File: src/rtl/min_pkg.sv
// Shared types and constants for the streaming minimum finder.
// Holds the controller state encoding and the default element/frame sizes.
package min_pkg;

    localparam int DEF_DATA_W  = 8;
    localparam int DEF_MAX_LEN = 16;

    // Reported as the minimum of an empty frame.
    localparam logic [DEF_DATA_W-1:0] EMPTY_MIN = '1;

    typedef enum logic [1:0] {
        IDLE,
        FIRST,
        ACC,
        DONE
    } min_state_t;

endpackage

File: src/rtl/min2_unit.sv
// Two-input unsigned min comparator, shared by the stream controller.
// Latency: purely combinational, zero cycles.
// Backpressure: none, no handshake.
module min2_unit #(
    parameter int DATA_W = 8
) (
    input  logic [DATA_W-1:0] a,
    input  logic [DATA_W-1:0] b,
    output logic [DATA_W-1:0] min,
    output logic              a_lt_b
);

    // Strict compare so ties resolve to b, the value already held.
    assign a_lt_b = (a < b);
    assign min    = a_lt_b ? a : b;

endmodule

File: src/rtl/min_stream_ctrl.sv
// Frame minimum finder: streams len values through one shared comparator.
// Latency: result valid len+1 cycles after start when the input never stalls.
// Backpressure: in_ready only while collecting; result held until out_ready.
module min_stream_ctrl
    import min_pkg::*;
#(
    parameter int DATA_W  = DEF_DATA_W,
    parameter int MAX_LEN = DEF_MAX_LEN,
    parameter int LEN_W   = $clog2(MAX_LEN + 1)
) (
    input  logic              clk,
    input  logic              rst_n,
    input  logic              start,
    input  logic [LEN_W-1:0]  len,
    input  logic              in_valid,
    input  logic [DATA_W-1:0] in_data,
    output logic              in_ready,
    output logic              out_valid,
    input  logic              out_ready,
    output logic [DATA_W-1:0] out_min,
    output logic [LEN_W-1:0]  out_idx,
    output logic              out_empty,
    output logic              busy
);

    min_state_t        state_q, state_d;
    logic [LEN_W-1:0]  rem_q;
    logic [LEN_W-1:0]  cnt_q;
    logic [DATA_W-1:0] min_q;
    logic [LEN_W-1:0]  idx_q;
    logic              empty_q;

    logic [LEN_W-1:0]  len_clamp;
    logic              last_elem;
    logic [DATA_W-1:0] cmp_min;
    logic              cmp_lt;

    assign len_clamp = (len > LEN_W'(MAX_LEN)) ? LEN_W'(MAX_LEN) : len;
    assign last_elem = (rem_q == LEN_W'(1));

    min2_unit #(
        .DATA_W (DATA_W)
    ) u_min2 (
        .a      (in_data),
        .b      (min_q),
        .min    (cmp_min),
        .a_lt_b (cmp_lt)
    );

    always_ff @(posedge clk or negedge rst_n) begin
        if (!rst_n) begin
            state_q <= IDLE;
        end else begin
            state_q <= state_d;
        end
    end

    // in_ready is asserted throughout FIRST/ACC, so in_valid alone marks an accept there.
    always_comb begin
        state_d   = state_q;
        in_ready  = 1'b0;
        out_valid = 1'b0;
        busy      = (state_q != IDLE);
        case (state_q)
            IDLE: begin
                if (start) begin
                    state_d = (len_clamp == '0) ? DONE : FIRST;
                end
            end
            FIRST, ACC: begin
                in_ready = 1'b1;
                if (in_valid) begin
                    state_d = last_elem ? DONE : ACC;
                end
            end
            DONE: begin
                out_valid = 1'b1;
                if (out_ready) begin
                    state_d = IDLE;
                end
            end
            default: state_d = IDLE;
        endcase
    end

    always_ff @(posedge clk or negedge rst_n) begin
        if (!rst_n) begin
            rem_q   <= '0;
            cnt_q   <= '0;
            min_q   <= '0;
            idx_q   <= '0;
            empty_q <= 1'b0;
        end else begin
            case (state_q)
                IDLE: begin
                    if (start) begin
                        rem_q <= len_clamp;
                        cnt_q <= '0;
                        idx_q <= '0;
                        if (len_clamp == '0) begin
                            min_q   <= {DATA_W{EMPTY_MIN[0]}};
                            empty_q <= 1'b1;
                        end else begin
                            empty_q <= 1'b0;
                        end
                    end
                end
                FIRST: begin
                    if (in_valid) begin
                        min_q <= in_data;
                        idx_q <= '0;
                        cnt_q <= LEN_W'(1);
                        rem_q <= rem_q - LEN_W'(1);
                    end
                end
                ACC: begin
                    if (in_valid) begin
                        min_q <= cmp_min;
                        if (cmp_lt) begin
                            idx_q <= cnt_q;
                        end
                        cnt_q <= cnt_q + LEN_W'(1);
                        rem_q <= rem_q - LEN_W'(1);
                    end
                end
                default: ;
            endcase
        end
    end

    assign out_min   = min_q;
    assign out_idx   = idx_q;
    assign out_empty = empty_q;

endmodule
File: config.mk
export PLATFORM = ihp-sg13g2
export DESIGN_NAME = min_stream_ctrl
export DESIGN_NICKNAME = d
export VERILOG_FILES = /design/src/rtl/min_pkg.sv /design/src/rtl/min2_unit.sv /design/src/rtl/min_stream_ctrl.sv
export SDC_FILE = /design/constraint.sdc
export NUM_CORES = 1
export LEC_CHECK = 0
export ABC_CLOCK_PERIOD_IN_PS = 2100
export BUFFER_PORTS_ARGS = -buffer_cell sg13g2_buf_2
export CAP_MARGIN = 20
export CORE_AREA = 20 20 104 107
export DETAILED_ROUTE_END_ITERATION = 12
export DIE_AREA = 0 0 124 127
export PLACE_DENSITY = 0.64
export RECOVER_POWER = 100
export SYNTH_ARGS = -nofsm -noshare
export SYNTH_HDL_FRONTEND = slang
export SYNTH_HIERARCHICAL = 1
export SYNTH_SLANG_ARGS = --single-unit
File: constraint.sdc
create_clock -name clk -period 2.1 [get_ports clk]
set_input_delay 0.21 -clock clk [delete_from_list [all_inputs] [get_ports clk]]
set_output_delay 0.21 -clock clk [all_outputs]
set_load 0.01 [all_outputs]
== Word level (Yosys, flattened, before mapping) ==
Index checks and enable logic that the tools add are counted.

* Add/subtract/negate cells: 2
* Reduce and logical (&&, ||, !) cells: 12
* Magnitude comparators: 2
* Multiplexer cells: 27
* Equality and inequality tests: 11

{| class="wikitable"
|+ Operators by type and width
! operator !! count
|-
| $mux W5 || 9
|-
| $mux W8 || 5
|-
| $pmux W5 S3 || 2
|-
| $pmux W8 S3 || 1
|-
| $ne A2 B2 Y1 const B || 5
|-
| $pmux W5 S2 || 1
|-
| $lt A8 B8 Y1 || 1
|-
| $mux W2 || 4
|-
| $pmux W2 S3 || 1
|-
| $reduce_and A3 Y1 || 2
|-
| $reduce_and A6 Y1 || 1
|-
| $add A5 B1 Y5 const B || 1
|-
| $eq A5 B1 Y1 const B || 1
|-
| $gt A5 B5 Y1 const B || 1
|-
| $logic_not A5 Y1 || 1
|-
| $reduce_and A5 Y1 || 1
|-
| $sub A5 B1 Y5 const B || 1
|-
| $eq A2 B2 Y1 const B || 2
|-
| $mux W1 || 4
|-
| $ne A2 B1 Y1 const B || 2
|-
| $reduce_and A4 Y1 || 1
|-
| $reduce_bool A2 Y1 || 2
|-
| $reduce_bool A3 Y1 || 1
|-
| $eq A2 B1 Y1 const B || 1
|-
| 3 further kinds || 3
|}

* Output and inout port bits: 17
* Flip-flop bits (word level): 26
* Logic and storage cells: 60
* Input port bits: 18

== Logic depth before layout (Yosys ltp) ==
Gate-level depths: netlist of the first run.

* Word-level depth: 6
* Gate-level depth with buffers: 10
* Mapped depth without buffers: 9

== Modules after synthesis ==
Netlist of the first run, hierarchy kept.

{| class="wikitable"
|+ Modules (own cells, without submodules)
! module !! cells each !! area each (um^2) !! seq. area each (um^2) !! instances
|-
| min_stream_ctrl || 165 || 2672.2 || 1273.7 || 1
|-
| min2_unit || 33 || 380.9 || 0.0 || 1
|}

== Least setup slack after synthesis of the first run ==
No wires, ideal clock.

* Path type: input port to flip-flop
* From: input port in_data[4]
* To: register idx_q[1], in the netlist out_idx[1]
* Path buffers: 1
* Stages: 10
* Arrival: 1.170 ns
* Library setup time: 0.122 ns
* Data required time: 1.978 ns
* Slack: 0.809 ns
* Path through: nor2b_1 nor4_2 and2_1 a221oi_1 buf_4 inv_1 nand3_1 a21oi_1 a21oi_2 mux2_1

* Longest elaborated chain between the ends: 3

{| class="wikitable"
|+ RTL lines
! item !! RTL line !! RTL
|-
| start: declaration || min_stream_ctrl.sv:16 || <nowiki>input logic [DATA_W-1:0] in_data,</nowiki>
|-
| $lt A8 B8 Y1 || min2_unit.sv:14 || <nowiki>assign a_lt_b = (a < b);</nowiki>
|-
| net cmp_lt || min_stream_ctrl.sv:36 || <nowiki>logic cmp_lt;</nowiki>
|-
| $ne A2 B1 Y1 (no line) || - ||
|-
| $reduce_and A5 Y1 (no line) || - ||
|-
| end signal: assignment || min_stream_ctrl.sv:120 || <nowiki>idx_q <= cnt_q;</nowiki>
|-
| end: declaration || min_stream_ctrl.sv:30 || <nowiki>logic [LEN_W-1:0] idx_q;</nowiki>
|}

The timed path passes the listed nets, and every way through them passes these cells.
A chain may end at the register's enable or synchronous reset.

== Worst setup path after layout of the first run ==
* From: register state_q[1]
* To: output port in_ready

* Longest elaborated chain between the ends: 3
* Elaborated cells on any way between the ends: 4
* Those cells by class: eq/ne (2); mux (1); reduce/logical (1)

{| class="wikitable"
|+ RTL lines
! item !! RTL line !! RTL
|-
| start: declaration || min_stream_ctrl.sv:26 || <nowiki>min_state_t state_q, state_d;</nowiki>
|-
| start signal: assignment || min_stream_ctrl.sv:54 || <nowiki>state_q <= state_d;</nowiki>
|-
| $eq A2 B1 Y1 or $eq A2 B2 Y1 (tied branches) || min_stream_ctrl.sv:64 || <nowiki>case (state_q)</nowiki>
|-
| $reduce_or A2 Y1 (no line) * || - ||
|-
| $mux W1 * || min_stream_ctrl.sv:64 ||
|-
| end: declaration || min_stream_ctrl.sv:17 || <nowiki>output logic in_ready,</nowiki>
|}

Every way passes the cells marked *; elsewhere a longest branch is shown, timed or not.

==> out/results.tsv, run 1 <==
stage	metric	value	unit
placed_design	portBuffers	34	
route	drc	0	
cts	cts_sinks	26	
cells_and_area	seq_area	1270	sq um
cts	cts_tree	done	
setup_path	timing.rr.start	state_q[0]	
floorplan	die_area	15700	sq um
route	via_per_inst	5.83	
cts	cts.clk_slew.worst_paths	0.05	ns
setup_path	rrSetupSlack	0.65	ns
global_routing	grt_pass1_vias	1524	
cts	postCtsSetupBuffers	0	
sta	slew_headroom	88.5	%
power	fin_total_pwr	0.00201	W
placed_design	gp_congestion	0.513	
cts	clock_latency	0.20	ns
setup_path	endpoint	in_ready	
route	first_pass_iters	4	
sta	drv_fanout	0	
cells_and_area	num_antenna_cells	0	
synthesis	syn_area_per_cell	15.4	sq um
synthesis	netlist_instances	198	
synthesis	seq_area_frac_synth	41.7	%
setup_path	r2r_end	out_min[6]	
sta	setup_viol	0	
power	pwr_density_cell	598	nW/um^2
setup_path	cpPeakStageDelay	0.27	ns
status	outcome	complete, no violations	
setup_path	cp_max_fo	8	
global_routing	grt_pass1_wl	8.78	mm
floorplan	rows	22	
route	drt_wl_total	5.27	mm
sta	worst_clock_skew	0.00577	ns
cts	cts_buffers	5	
floorplan	ios	35	
setup_path	end_kind	primary output	
setup_path	arrival	1.31	ns
synthesis	yosysUniqueCellTypes	28	
sta	period_minus_slack	1.52	ns
cells_and_area	finalNetCount	261	
route	drtAntennaViolNets	0	
cts	htreeDepth	2	
placed_design	place_hpwl	4.15	mm
sta	rsz0062_at_grt	no	
setup_path	crit_start	state_q[1]	
setup_path	critPathRequiredTime	1.89	ns
setup_path	worstSetupPathType	reg2out	
route	drt_iter0_drc	64	
setup_path	path_cells	buf_1 > nor2b_1 > buf_1 > or2_1 > buf_1	
synthesis	syn-num-nets	216	
synthesis	synth.cell_area	3050	sq um
floorplan	start_util	44.0	%
cts	postCtsHoldBufs	0	
route	drt-metal2-wl	2.68	mm
cts	clock_path_buffers	2	
global_routing	grt_max_degree	9	
setup_path	rr_worst_depth	6	
cells_and_area	drive_gt1_share	9.05	%
setup_path	slowest_stage	dfrbpq_1	
route	wire_per_inst	21.7	um
route	routed-wl-metal3	2.54	mm
cells_and_area	multi_input_area	1480	sq um
flow_run	maxCapViolations	0	
cts	cts_root_buf	buf_4	
sta	worstMarginPinSlew	0.288	ns
floorplan	taps	0	
cells_and_area	fillers	436	
power	p_leak	236	nW
setup_path	crit_path_frequent_cell	buf_1	
floorplan	die_width	124	um
synthesis	yosysWarnings	4	
route	vias	1416	
power	vdd_drop_max	0.00528	V
route	wl_metal4	55	um
floorplan	dieHeight	127	um
cells_and_area	area_delta_synth_final	9.86	%
floorplan	core	6950	sq um
sta	max_freq	658	MHz
sta	hold_viol	0	
worst_hold_path	worstHoldPathType	in2reg	
global_routing	antenna_found_initial	0	
setup_path	critPathLaunchType	register	
global_routing	grt_use_total	4.92	%
global_routing	overflow	0	
synthesis	ys_seq_elements	26	
sta	fin_crit_sh	72.3	%
cts	cts-resized-gates	0	
sta	maxSlewViolCount	0	
sta	tns	0	ns
==> report_power, final <==
part | switching, W | total, W | internal, W
registers | 0.000104 | 0.000997 | 0.000893
logic | 0.000414 | 0.000811 | 0.000396
clock network | 0.000108 | 0.000199 | 0.0000909
==> per-layer routing <==
metal	track usage, %	part of all wire (%)
Metal4	0	1.0
Metal3	8.02	48
Metal2	12.2	51
Metal5	0	0
==> logic make-up after synthesis <==
| group | share of synthesized area (%) |
|---|---|
| muxes | 13.7 |
| AOI/OAI and AO/OA | 15.3 |
| and+or+nand+nor | 20.5 |
| DFF | 41.7 |
| buffers and inverters | 8.80 |
==> worst min path at each step <==
stage | start | end | slack [ns] | cells past startpoint
after floorplan | rem_q[4] | rem_q[4] | 0.27 | 2
after global placement | rem_q[4] | rem_q[4] | 0.29 | 2
after detailed placement | rem_q[4] | rem_q[4] | 0.29 | 2
after CTS | rst_n | cnt_q[2] | 0.20 | 1
after global routing | out_ready | state_q[1] | 0.22 | 3
final | out_ready | state_q[1] | 0.22 | 3
==> per-stage QoR <==
stage / cell area [sq um] / cells / util (%) / hold WS (ns) / setup slack (ns)
floorplan: 3050 / 198 / - / 0.274 / 0.809
global placement: 3340 / 236 / 48.1 / 0.294 / 0.641
detailed placement: 3340 / 236 / 48.1 / 0.294 / 0.599
CTS: 3420 / 243 / 49.3 / 0.202 / 0.540
global route: 3350 / 243 / 48.3 / 0.221 / 0.469
finish: 3350 / 243 / 48.3 / 0.225 / 0.581
==> sequential cells by signal, indices dropped and copies added (netlist names) <==
register / flops
out_idx: 5
rem_q: 5
cnt_q: 5
out_empty: 1
out_min: 8
state_q: 2
==> synthesized netlist by cell type <==
library cell	count	area share, %
a21o_1	8	3.3
a21oi_1	6	1.8
a21oi_2	1	0.48
a221oi_1	3	1.4
a22oi_1	14	5.0
and2_1	10	3.0
buf_1	1	0.24
buf_2	3	0.89
buf_4	2	0.95
buf_8	2	1.5
dfrbpq_1	26	42
inv_1	27	4.8
inv_4	1	0.36
mux2_1	22	13
mux2_2	1	0.65
nand2_1	19	4.5
nand2b_1	9	2.7
nand3_1	4	1.2
nand4_1	1	0.36
nor2_1	4	0.95
nor2_2	1	0.36
nor2b_1	6	1.8
nor2b_2	3	1.2
nor3_1	7	2.1
nor4_1	3	1.1
nor4_2	1	0.71
o21ai_1	11	3.3
or2_1	2	0.59
==> final cells by class <==
| class | count | share of cell area, % |
|---|---|---|
| clock inverter | 2 | 0.324 |
| timing repair buffer | 46 | 10.8 |
| multi-input combinational | 136 | 44.2 |
| inverter | 28 | 4.54 |
| clock buffer | 5 | 2.16 |
| sequential | 26 | 38.0 |
==> placed cells by master, fill, tap and decap left out, types with 2 or more instances in the layout <==
master,instances
buf_4,5
inv_1,30
mux2_1,23
o21ai_1,11
a21o_1,8
nor2_1,5
or2_1,2
buf_2,16
nand2b_1,9
nand3_1,4
and2_1,10
dfrbpq_1,26
a221oi_1,3
nor2b_1,8
a22oi_1,14
buf_1,30
nand2_1,19
nor4_1,4
a21oi_1,7
nor3_1,7
==> critical path: cells and delay by family, from the launching register on <==
family	cells	cell delay, ns
buf+inv	3	0.45
flops	1	0.27
simple gates	2	0.38
No activity file was read; power rests on OpenSTA's default activity.
==> run 2, diff against run 1 <==
Settings changed: ABC_CLOCK_PERIOD_IN_PS 2100 to 1360, PLACE_DENSITY 0.64 to 0.66.
Clock period 2.1 ns to 1.36 ns, I/O delays scaled along.
==> run 2 against run 1 <==
Clock skew is 0.0034 ns lower; cell area is 5.8% higher; register-to-register slack worse by 0.54 ns; largest cell class unchanged; highest routed layer unchanged.
==> out/results.tsv, run 2 (same netlist as run 1, synthesis figures left out) <==
stage	metric	value	unit	change
route	via_per_inst	5.75		was 5.83
cts	cts_sinks	26		unchanged
placed_design	gp_congestion	0.509		was 0.513
floorplan	ios	35		unchanged
route	drt_wl_total	5.42	mm	was 5.27 mm
route	wire_per_inst	21.0	um	was 21.7 um
cts	cts_root_buf	buf_4		unchanged
power	p_leak	227	nW	was 236 nW
route	vias	1484		was 1416
setup_path	timing.rr.start	out_min[2]		was state_q[0]
cells_and_area	area_delta_synth_final	16.3	%	was 9.86%
cts	clock_latency	0.19	ns	was 0.20 ns
power	seq_power_share	47.1	%	was 49.7%
setup_path	worstSetupPathType	reg2reg		was reg2out
cts	cts_buffers	5		unchanged
sta	drv_fanout	0		unchanged
worst_hold_path	worstHoldPathType	in2reg		unchanged
sta	fin_ws	0.108	ns	was 0.581 ns
floorplan	start_util	44.0	%	unchanged
status	outcome	complete, no violations		unchanged
cts	cts_tree	done		unchanged
worst_hold_path	hp-start	len[1]		was out_ready
cells_and_area	largest_register_ffs	8		unchanged
placed_design	post-place-ws	-0.0462	ns	was 0.599 ns
cts	clock_path_buffers	2		unchanged
setup_path	arrival	1.33	ns	was 1.31 ns
route	drc	0		unchanged
cells_and_area	finalNetCount	276		was 261
setup_path	cp_max_fo	7		was 8
floorplan	die_width	124	um	unchanged
power	vdd_drop_max	0.00865	V	was 0.00528 V
sta	period_minus_slack	1.25	ns	
placed_design	place_hpwl	4.31	mm	was 4.15 mm
global_routing	antenna_found_initial	0		unchanged
global_routing	grt_pass1_wl	8.80	mm	was 8.78 mm
route	first_pass_iters	4		unchanged
floorplan	taps	0		unchanged
cells_and_area	final_cell_area	3550	sq um	was 3350 sq um
global_routing	grt_max_degree	9		unchanged
floorplan	die_area	15700	sq um	unchanged
floorplan	dieHeight	127	um	unchanged
power	p_int	0.00226	W	was 0.00138 W
sta	worstMarginPinSlew	0.287	ns	was 0.288 ns
sta	worst_clock_skew	0.00233	ns	was 0.00577 ns
floorplan	core	6950	sq um	unchanged
flow_run	maxCapViolations	0		unchanged
sta	slew_headroom	88.6	%	was 88.5%
cts	htreeDepth	2		unchanged
sta	hold_viol	0		unchanged
power	comb_power_share	43.7	%	was 40.4%
power	swShare	30.9	%	was 31.2%
cts	cts.clk_slew.worst_paths	0.05	ns	about the same
route	drtAntennaViolNets	0		unchanged
sta	maxSlewViolCount	0		unchanged
worst_hold_path	min_to	rem_q[1]		was state_q[1]
global_routing	overflow	0		unchanged
cells_and_area	drive_gt1_share	18.2	%	was 9.05%
global_routing	grt_pass1_vias	1530		was 1524
cts	postCtsHoldBufs	0		unchanged
power	pwr_density_cell	921	nW/um^2	was 598 nW/um^2
setup_path	r2r_end	out_min[1]		was out_min[6]
placed_design	portBuffers	34		unchanged
cells_and_area	final_cell_mix	buf_1, inv_1, buf_2, dfrbpq_1, mux2_1		was inv_1, buf_1, dfrbpq_1, mux2_1, nand2_1
sta	fin_crit_sh	92.0	%	
global_routing	grt_use_total	4.91	%	was 4.92%
floorplan	rows	22		unchanged
power	p_switching	0.00101	W	was 0.000626 W
setup_path	critPathRequiredTime	1.44	ns	was 1.89 ns
power	p_clk_share	9.2	%	was 9.9%
setup_path	critPathLaunchType	register		unchanged
cells_and_area	layout_commonest_cell	buf_1		
setup_path	rrSetupSlack	0.11	ns	was 0.65 ns
worst_hold_path	hold-path-cell-count	3		unchanged
sta	setup_viol	0		unchanged
sta	max_freq	799	MHz	
sta	rsz0062_at_grt	yes		was no
route	drt_iter0_drc	53		was 64
placed_design	placed_cell_area	3430	sq um	was 3340 sq um
sta	hold_ws	0.168	ns	was 0.225 ns
setup_path	rr_worst_depth	8		was 6
setup_path	end_kind	register		was primary output
cells_and_area	num_antenna_cells	0		unchanged
==> run 2: worst max-delay path, stage by stage, from the launching register on <==
cell and delay, ns:
dfrbpq_2 0.21, a22oi_1 0.09, nand2_1 0.08, a221oi_1 0.19, buf_4 0.18, mux2_1 0.17
inv_1 0.03, a22oi_1 0.06, mux2_1 0.12
==> run 2: area by class of cell <==
cell class	instances	area [sq um]
Clock inverter	2	10.9
Inverter	28	158
Multi-Input combinational cell	136	1510
Clock buffer	5	72.6
Fill cell	424	3390
Timing Repair Buffer	61	519
Sequential cell	26	1280
==> run 2: power by group through the flow <==
stage | logic [W] | clock network, W | registers (W)
3_3_place_gp | 0.00138 | 0 | 0.00155
3_5_place_dp | 0.00139 | 0 | 0.00155
4_1_cts | 0.00140 | 0.000311 | 0.00153
2_1_floorplan | 0.00106 | 0 | 0.00154
6_report | 0.00143 | 0.000301 | 0.00154
5_1_grt | 0.00158 | 0.000340 | 0.00156
==> run 2: how the worst max path moves through the flow <==
stage / slack, ns / from / cells past startpoint / end
floorplan: 0.09 / out_min[7] / 10 / out_idx[1]
global placement: -0.02 / in_data[6] / 10 / out_min[1]
detailed placement: -0.05 / in_data[6] / 10 / out_min[1]
CTS: 0.04 / state_q[1] / 4 / out_min[3]
global route: -0.02 / out_min[0] / 9 / out_min[3]
finish: 0.11 / out_min[2] / 8 / out_min[1]
==> run 2: per-layer routing <==
metal	up-vias	track usage (%)	wire length [um]
Metal2	663	11.6	2750
Metal4	0	0	46
Metal5	-	0	0
Metal1	813	-	-
Metal3	8	8.47	2620
==> run 2: through the flow <==
step           TNS, ns  util, %  total power [W]  cells
2_1_floorplan        0        -          0.00260    198
3_3_place_gp   -0.0805     49.3          0.00292    248
3_5_place_dp    -0.292     49.3          0.00293    248
4_1_cts              0     50.6          0.00324    255
5_1_grt        -0.0782     51.1          0.00348    258
6_report             0     51.1          0.00327    258
==> run 2: repair_timing <==
item,CTS,global route
cloned,0,0
pin swaps,0,3
resized for setup,1,5
setup buffers,0,3
setup endpoints to repair,7,12
==> run 3, diff against run 2 <==
Settings changed: CORE_AREA 20 20 104 107 to 20 20 99 102, DIE_AREA 0 0 124 127 to 0 0 119 122, PLACE_DENSITY 0.66 to 0.68, SYNTH_HIERARCHICAL 1 to unset.
==> run 3 against run 2 <==
Count of clock-buffer cells in the layout unchanged; register-to-register slack gained 0.05 ns; clock skew about the same; die area decreased by 7.8%; largest cell class is now flip-flops and latches; non-clock buffer count is 15 lower; cell area fell by 13%; critical path depth is 1 lower; via count is 8.5% lower; power fell by 9.0%.
==> out/results.tsv, run 3 <==
stage	metric	value	unit	change
setup_path	timing.rr.start	out_min[0]		was out_min[2]
cells_and_area	layout_commonest_cell	o21ai_1		was buf_1
global_routing	grt_use_total	5.38	%	was 4.91%
synthesis	synth.cell_area	2710	sq um	was 3050 sq um
sta	fin_crit_sh	88.5	%	was 92.0%
setup_path	crit_family	compound AO/OA/AOI/OAI gates		unchanged
setup_path	critPathLaunchType	register		unchanged
cts	cts_sinks	26		unchanged
cells_and_area	largest_register_ffs	8		unchanged
setup_path	r2r_end	out_min[0]		was out_min[1]
synthesis	syn_area_per_cell	15.3	sq um	was 15.4 sq um
synthesis	post_synth_most_frequent_cells	o21ai_1, dfrbpq_1, nand2_1		was inv_1, dfrbpq_1, mux2_1
placed_design	place_hpwl	4.32	mm	was 4.31 mm
route	drt_iter0_drc	66		was 53
sta	hold_viol	0		unchanged
route	via_per_inst	6.04		was 5.75
worst_hold_path	hp-start	len[3]		was len[1]
sta	max_freq	831	MHz	was 799 MHz
floorplan	ios	35		unchanged
route	vias	1358		was 1484
cells_and_area	final_cell_mix	o21ai_1, buf_1, dfrbpq_1, nand2_1, buf_2		was buf_1, inv_1, buf_2, dfrbpq_1, mux2_1
power	pwr_density_cell	960	nW/um^2	was 921 nW/um^2
synthesis	ys_seq_elements	26		unchanged
route	wire_per_inst	24.1	um	was 21.0 um
floorplan	die_area	14500	sq um	was 15700 sq um
setup_path	worstSetupPathType	reg2reg		unchanged
synthesis	synth_top_area_share	47.1	%	was 41.7%
sta	worstMarginPinSlew	0.262	ns	was 0.287 ns
sta	setup_viol	0		unchanged
sta	period_minus_slack	1.20	ns	was 1.25 ns
route	drt-metal2-wl	3.08	mm	was 2.75 mm
cts	clock_latency	0.20	ns	was 0.19 ns
floorplan	core	5950	sq um	was 6950 sq um
status	outcome	complete, no violations		unchanged
power	fin_total_pwr	0.00298	W	was 0.00327 W
synthesis	synthMostInstantiatedCell	o21ai_1		was inv_1
setup_path	rrSetupSlack	0.16	ns	was 0.11 ns
worst_hold_path	hold-path-cell-count	3		unchanged
route	drt_wl_total	5.43	mm	was 5.42 mm
sta	hold_ws	0.176	ns	was 0.168 ns
route	drc	0		unchanged
setup_path	path_cells	nor2b_2 > a221oi_1 > a221oi_1 > o21ai_1 > nor2_1 > buf_8 > mux2_1		was a22oi_1 > nand2_1 > a221oi_1 > buf_4 > mux2_1 > inv_1 > a22oi_1 > mux2_1
setup_path	slowest_stage	dfrbpq_1		was dfrbpq_2
synthesis	netlist_instances	177		was 198
sta	rsz0062_at_grt	no		was yes
cells_and_area	drive_gt1_share	12.0	%	was 18.2%
placed_design	gp_congestion	0.510		was 0.509
setup_path	crit_path_frequent_cell	a221oi_1		
sta	maxSlewViolCount	0		unchanged
cts	postCtsSetupBuffers	0		unchanged
route	wl_metal4	98	um	was 46 um
synthesis	yosysUniqueCellTypes	25		was 28
route	drtAntennaViolNets	0		unchanged
synthesis	synth_ff_type	dfrbpq_1		unchanged
floorplan	die_width	119	um	was 124 um
placed_design	portBuffers	34		unchanged
flow_run	maxCapViolations	0		unchanged
setup_path	cp_max_fo	7		unchanged
worst_hold_path	worstHoldPathType	in2reg		unchanged
global_routing	overflow	0		unchanged
cells_and_area	num_antenna_cells	0		unchanged
setup_path	cpPeakStageDelay	0.21	ns	about the same
floorplan	dieHeight	122	um	was 127 um
cts	cts_tree	done		unchanged
worst_hold_path	min_to	rem_q[3]		was rem_q[1]
route	routed-wl-metal3	2.25	mm	was 2.62 mm
synthesis	syn-num-nets	195		was 216
sta	slew_headroom	89.6	%	was 88.6%
power	vdd_drop_max	0.00576	V	was 0.00865 V
route	first_pass_iters	4		unchanged
sta	drv_fanout	0		unchanged
synthesis	synth_top_area_cell	dfrbpq_1		unchanged
floorplan	start_util	45.5	%	was 44.0%
cts	htreeDepth	2		unchanged
cts	cts-resized-gates	0		was 1
sta	worst_clock_skew	0.00251	ns	was 0.00233 ns
floorplan	taps	0		unchanged
global_routing	antenna_found_initial	0		unchanged
synthesis	yosys-top-cells-area	dfrbpq_1, o21ai_1, mux2_1		was dfrbpq_1, mux2_1, a22oi_1
synthesis	yosysWarnings	1		was 4
setup_path	arrival	1.29	ns	was 1.33 ns
cts	cts_root_buf	buf_4		unchanged
global_routing	grt_max_degree	9		unchanged
floorplan	rows	20		was 22
setup_path	end_kind	register		unchanged
cts	cts_buffers	5		unchanged
global_routing	grt_pass1_vias	1364		was 1530
cts	cts.clk_slew.worst_paths	0.05	ns	about the same
setup_path	critPathRequiredTime	1.44	ns	about the same
cells_and_area	finalNetCount	243		was 276
cells_and_area	area_delta_synth_final	14.5	%	was 16.3%
cells_and_area	fillers	368		was 424
setup_path	path_buf_inv	1		was 2
power	p_leak	189	nW	was 227 nW
setup_path	rr_worst_depth	7		was 8
synthesis	seq_area_frac_synth	47.1	%	was 41.7%
global_routing	grt_pass1_wl	8.57	mm	was 8.80 mm
sta	tns	0	ns	unchanged
cts	clock_path_buffers	2		unchanged
cts	postCtsHoldBufs	0		unchanged
[run 3: stage by stage]
| step | setup WS, ns | util [%] | std cells | cell area (sq um) |
|---|---|---|---|---|
| 2_1_floorplan | 0.118 | - | 177 | 2710 |
| 3_3_place_gp | 0.160 | 51.0 | 217 | 3030 |
| 3_5_place_dp | 0.124 | 51.0 | 217 | 3030 |
| 4_1_cts | 0.110 | 52.4 | 224 | 3120 |
| 5_1_grt | 0.0536 | 52.1 | 225 | 3100 |
| 6_report | 0.157 | 52.1 | 225 | 3100 |
[run 3: final cells by class]
type                            count  area, sq um  share of cell area (%)
Clock buffer                        5         72.6                    2.34
Clock inverter                      2         10.9                   0.351
Inverter                           16          102                    3.28
Multi-Input combinational cell    130         1260                    40.6
Sequential cell                    26         1270                    41.1
Timing Repair Buffer               46          381                    12.3
[run 3: worst reg2reg max path, stage delays in order, from the launching register on]
cell	delay (ns)
dfrbpq_1	0.21
nor2b_2	0.12
a221oi_1	0.07
a221oi_1	0.19
o21ai_1	0.12
nor2_1	0.11
buf_8	0.11
mux2_1	0.16
[run 3: kinds of logic after synthesis]
| group | count (synthesis) | synth area share (%) |
|---|---|---|
| compound gates | 60 | 21.2 |
| simple gates | 60 | 19.0 |
| flops | 26 | 47.1 |
| buf+inv | 21 | 6.03 |
| mux | 10 | 6.70 |
[run 3: power breakdown]
| group | switching (W) | total [W] | internal, W |
|---|---|---|---|
| Combinational | 0.000650 | 0.00115 | 0.000496 |
| Sequential | 0.000154 | 0.00152 | 0.00137 |
| Clock | 0.000168 | 0.000309 | 0.000141 |
[run 3: how the worst max path moves through the flow]
stage | start | to | slack, ns | cells past startpoint
after floorplan | out_min[0] | out_min[3] | 0.12 | 6
after global placement | out_min[0] | out_min[0] | 0.16 | 6
after detailed placement | out_min[0] | out_min[1] | 0.12 | 6
after CTS | out_min[0] | out_min[0] | 0.11 | 6
after global routing | state_q[1] | in_ready | 0.05 | 3
final | out_min[0] | out_min[0] | 0.16 | 7
[run 3: metal layers]
layer	global-route usage, %	up-vias	part of all wire, %
Metal5	0	-	0
Metal4	0	0	1.8
Metal3	7.72	22	41
Metal2	14.9	609	57
Metal1	-	727	-
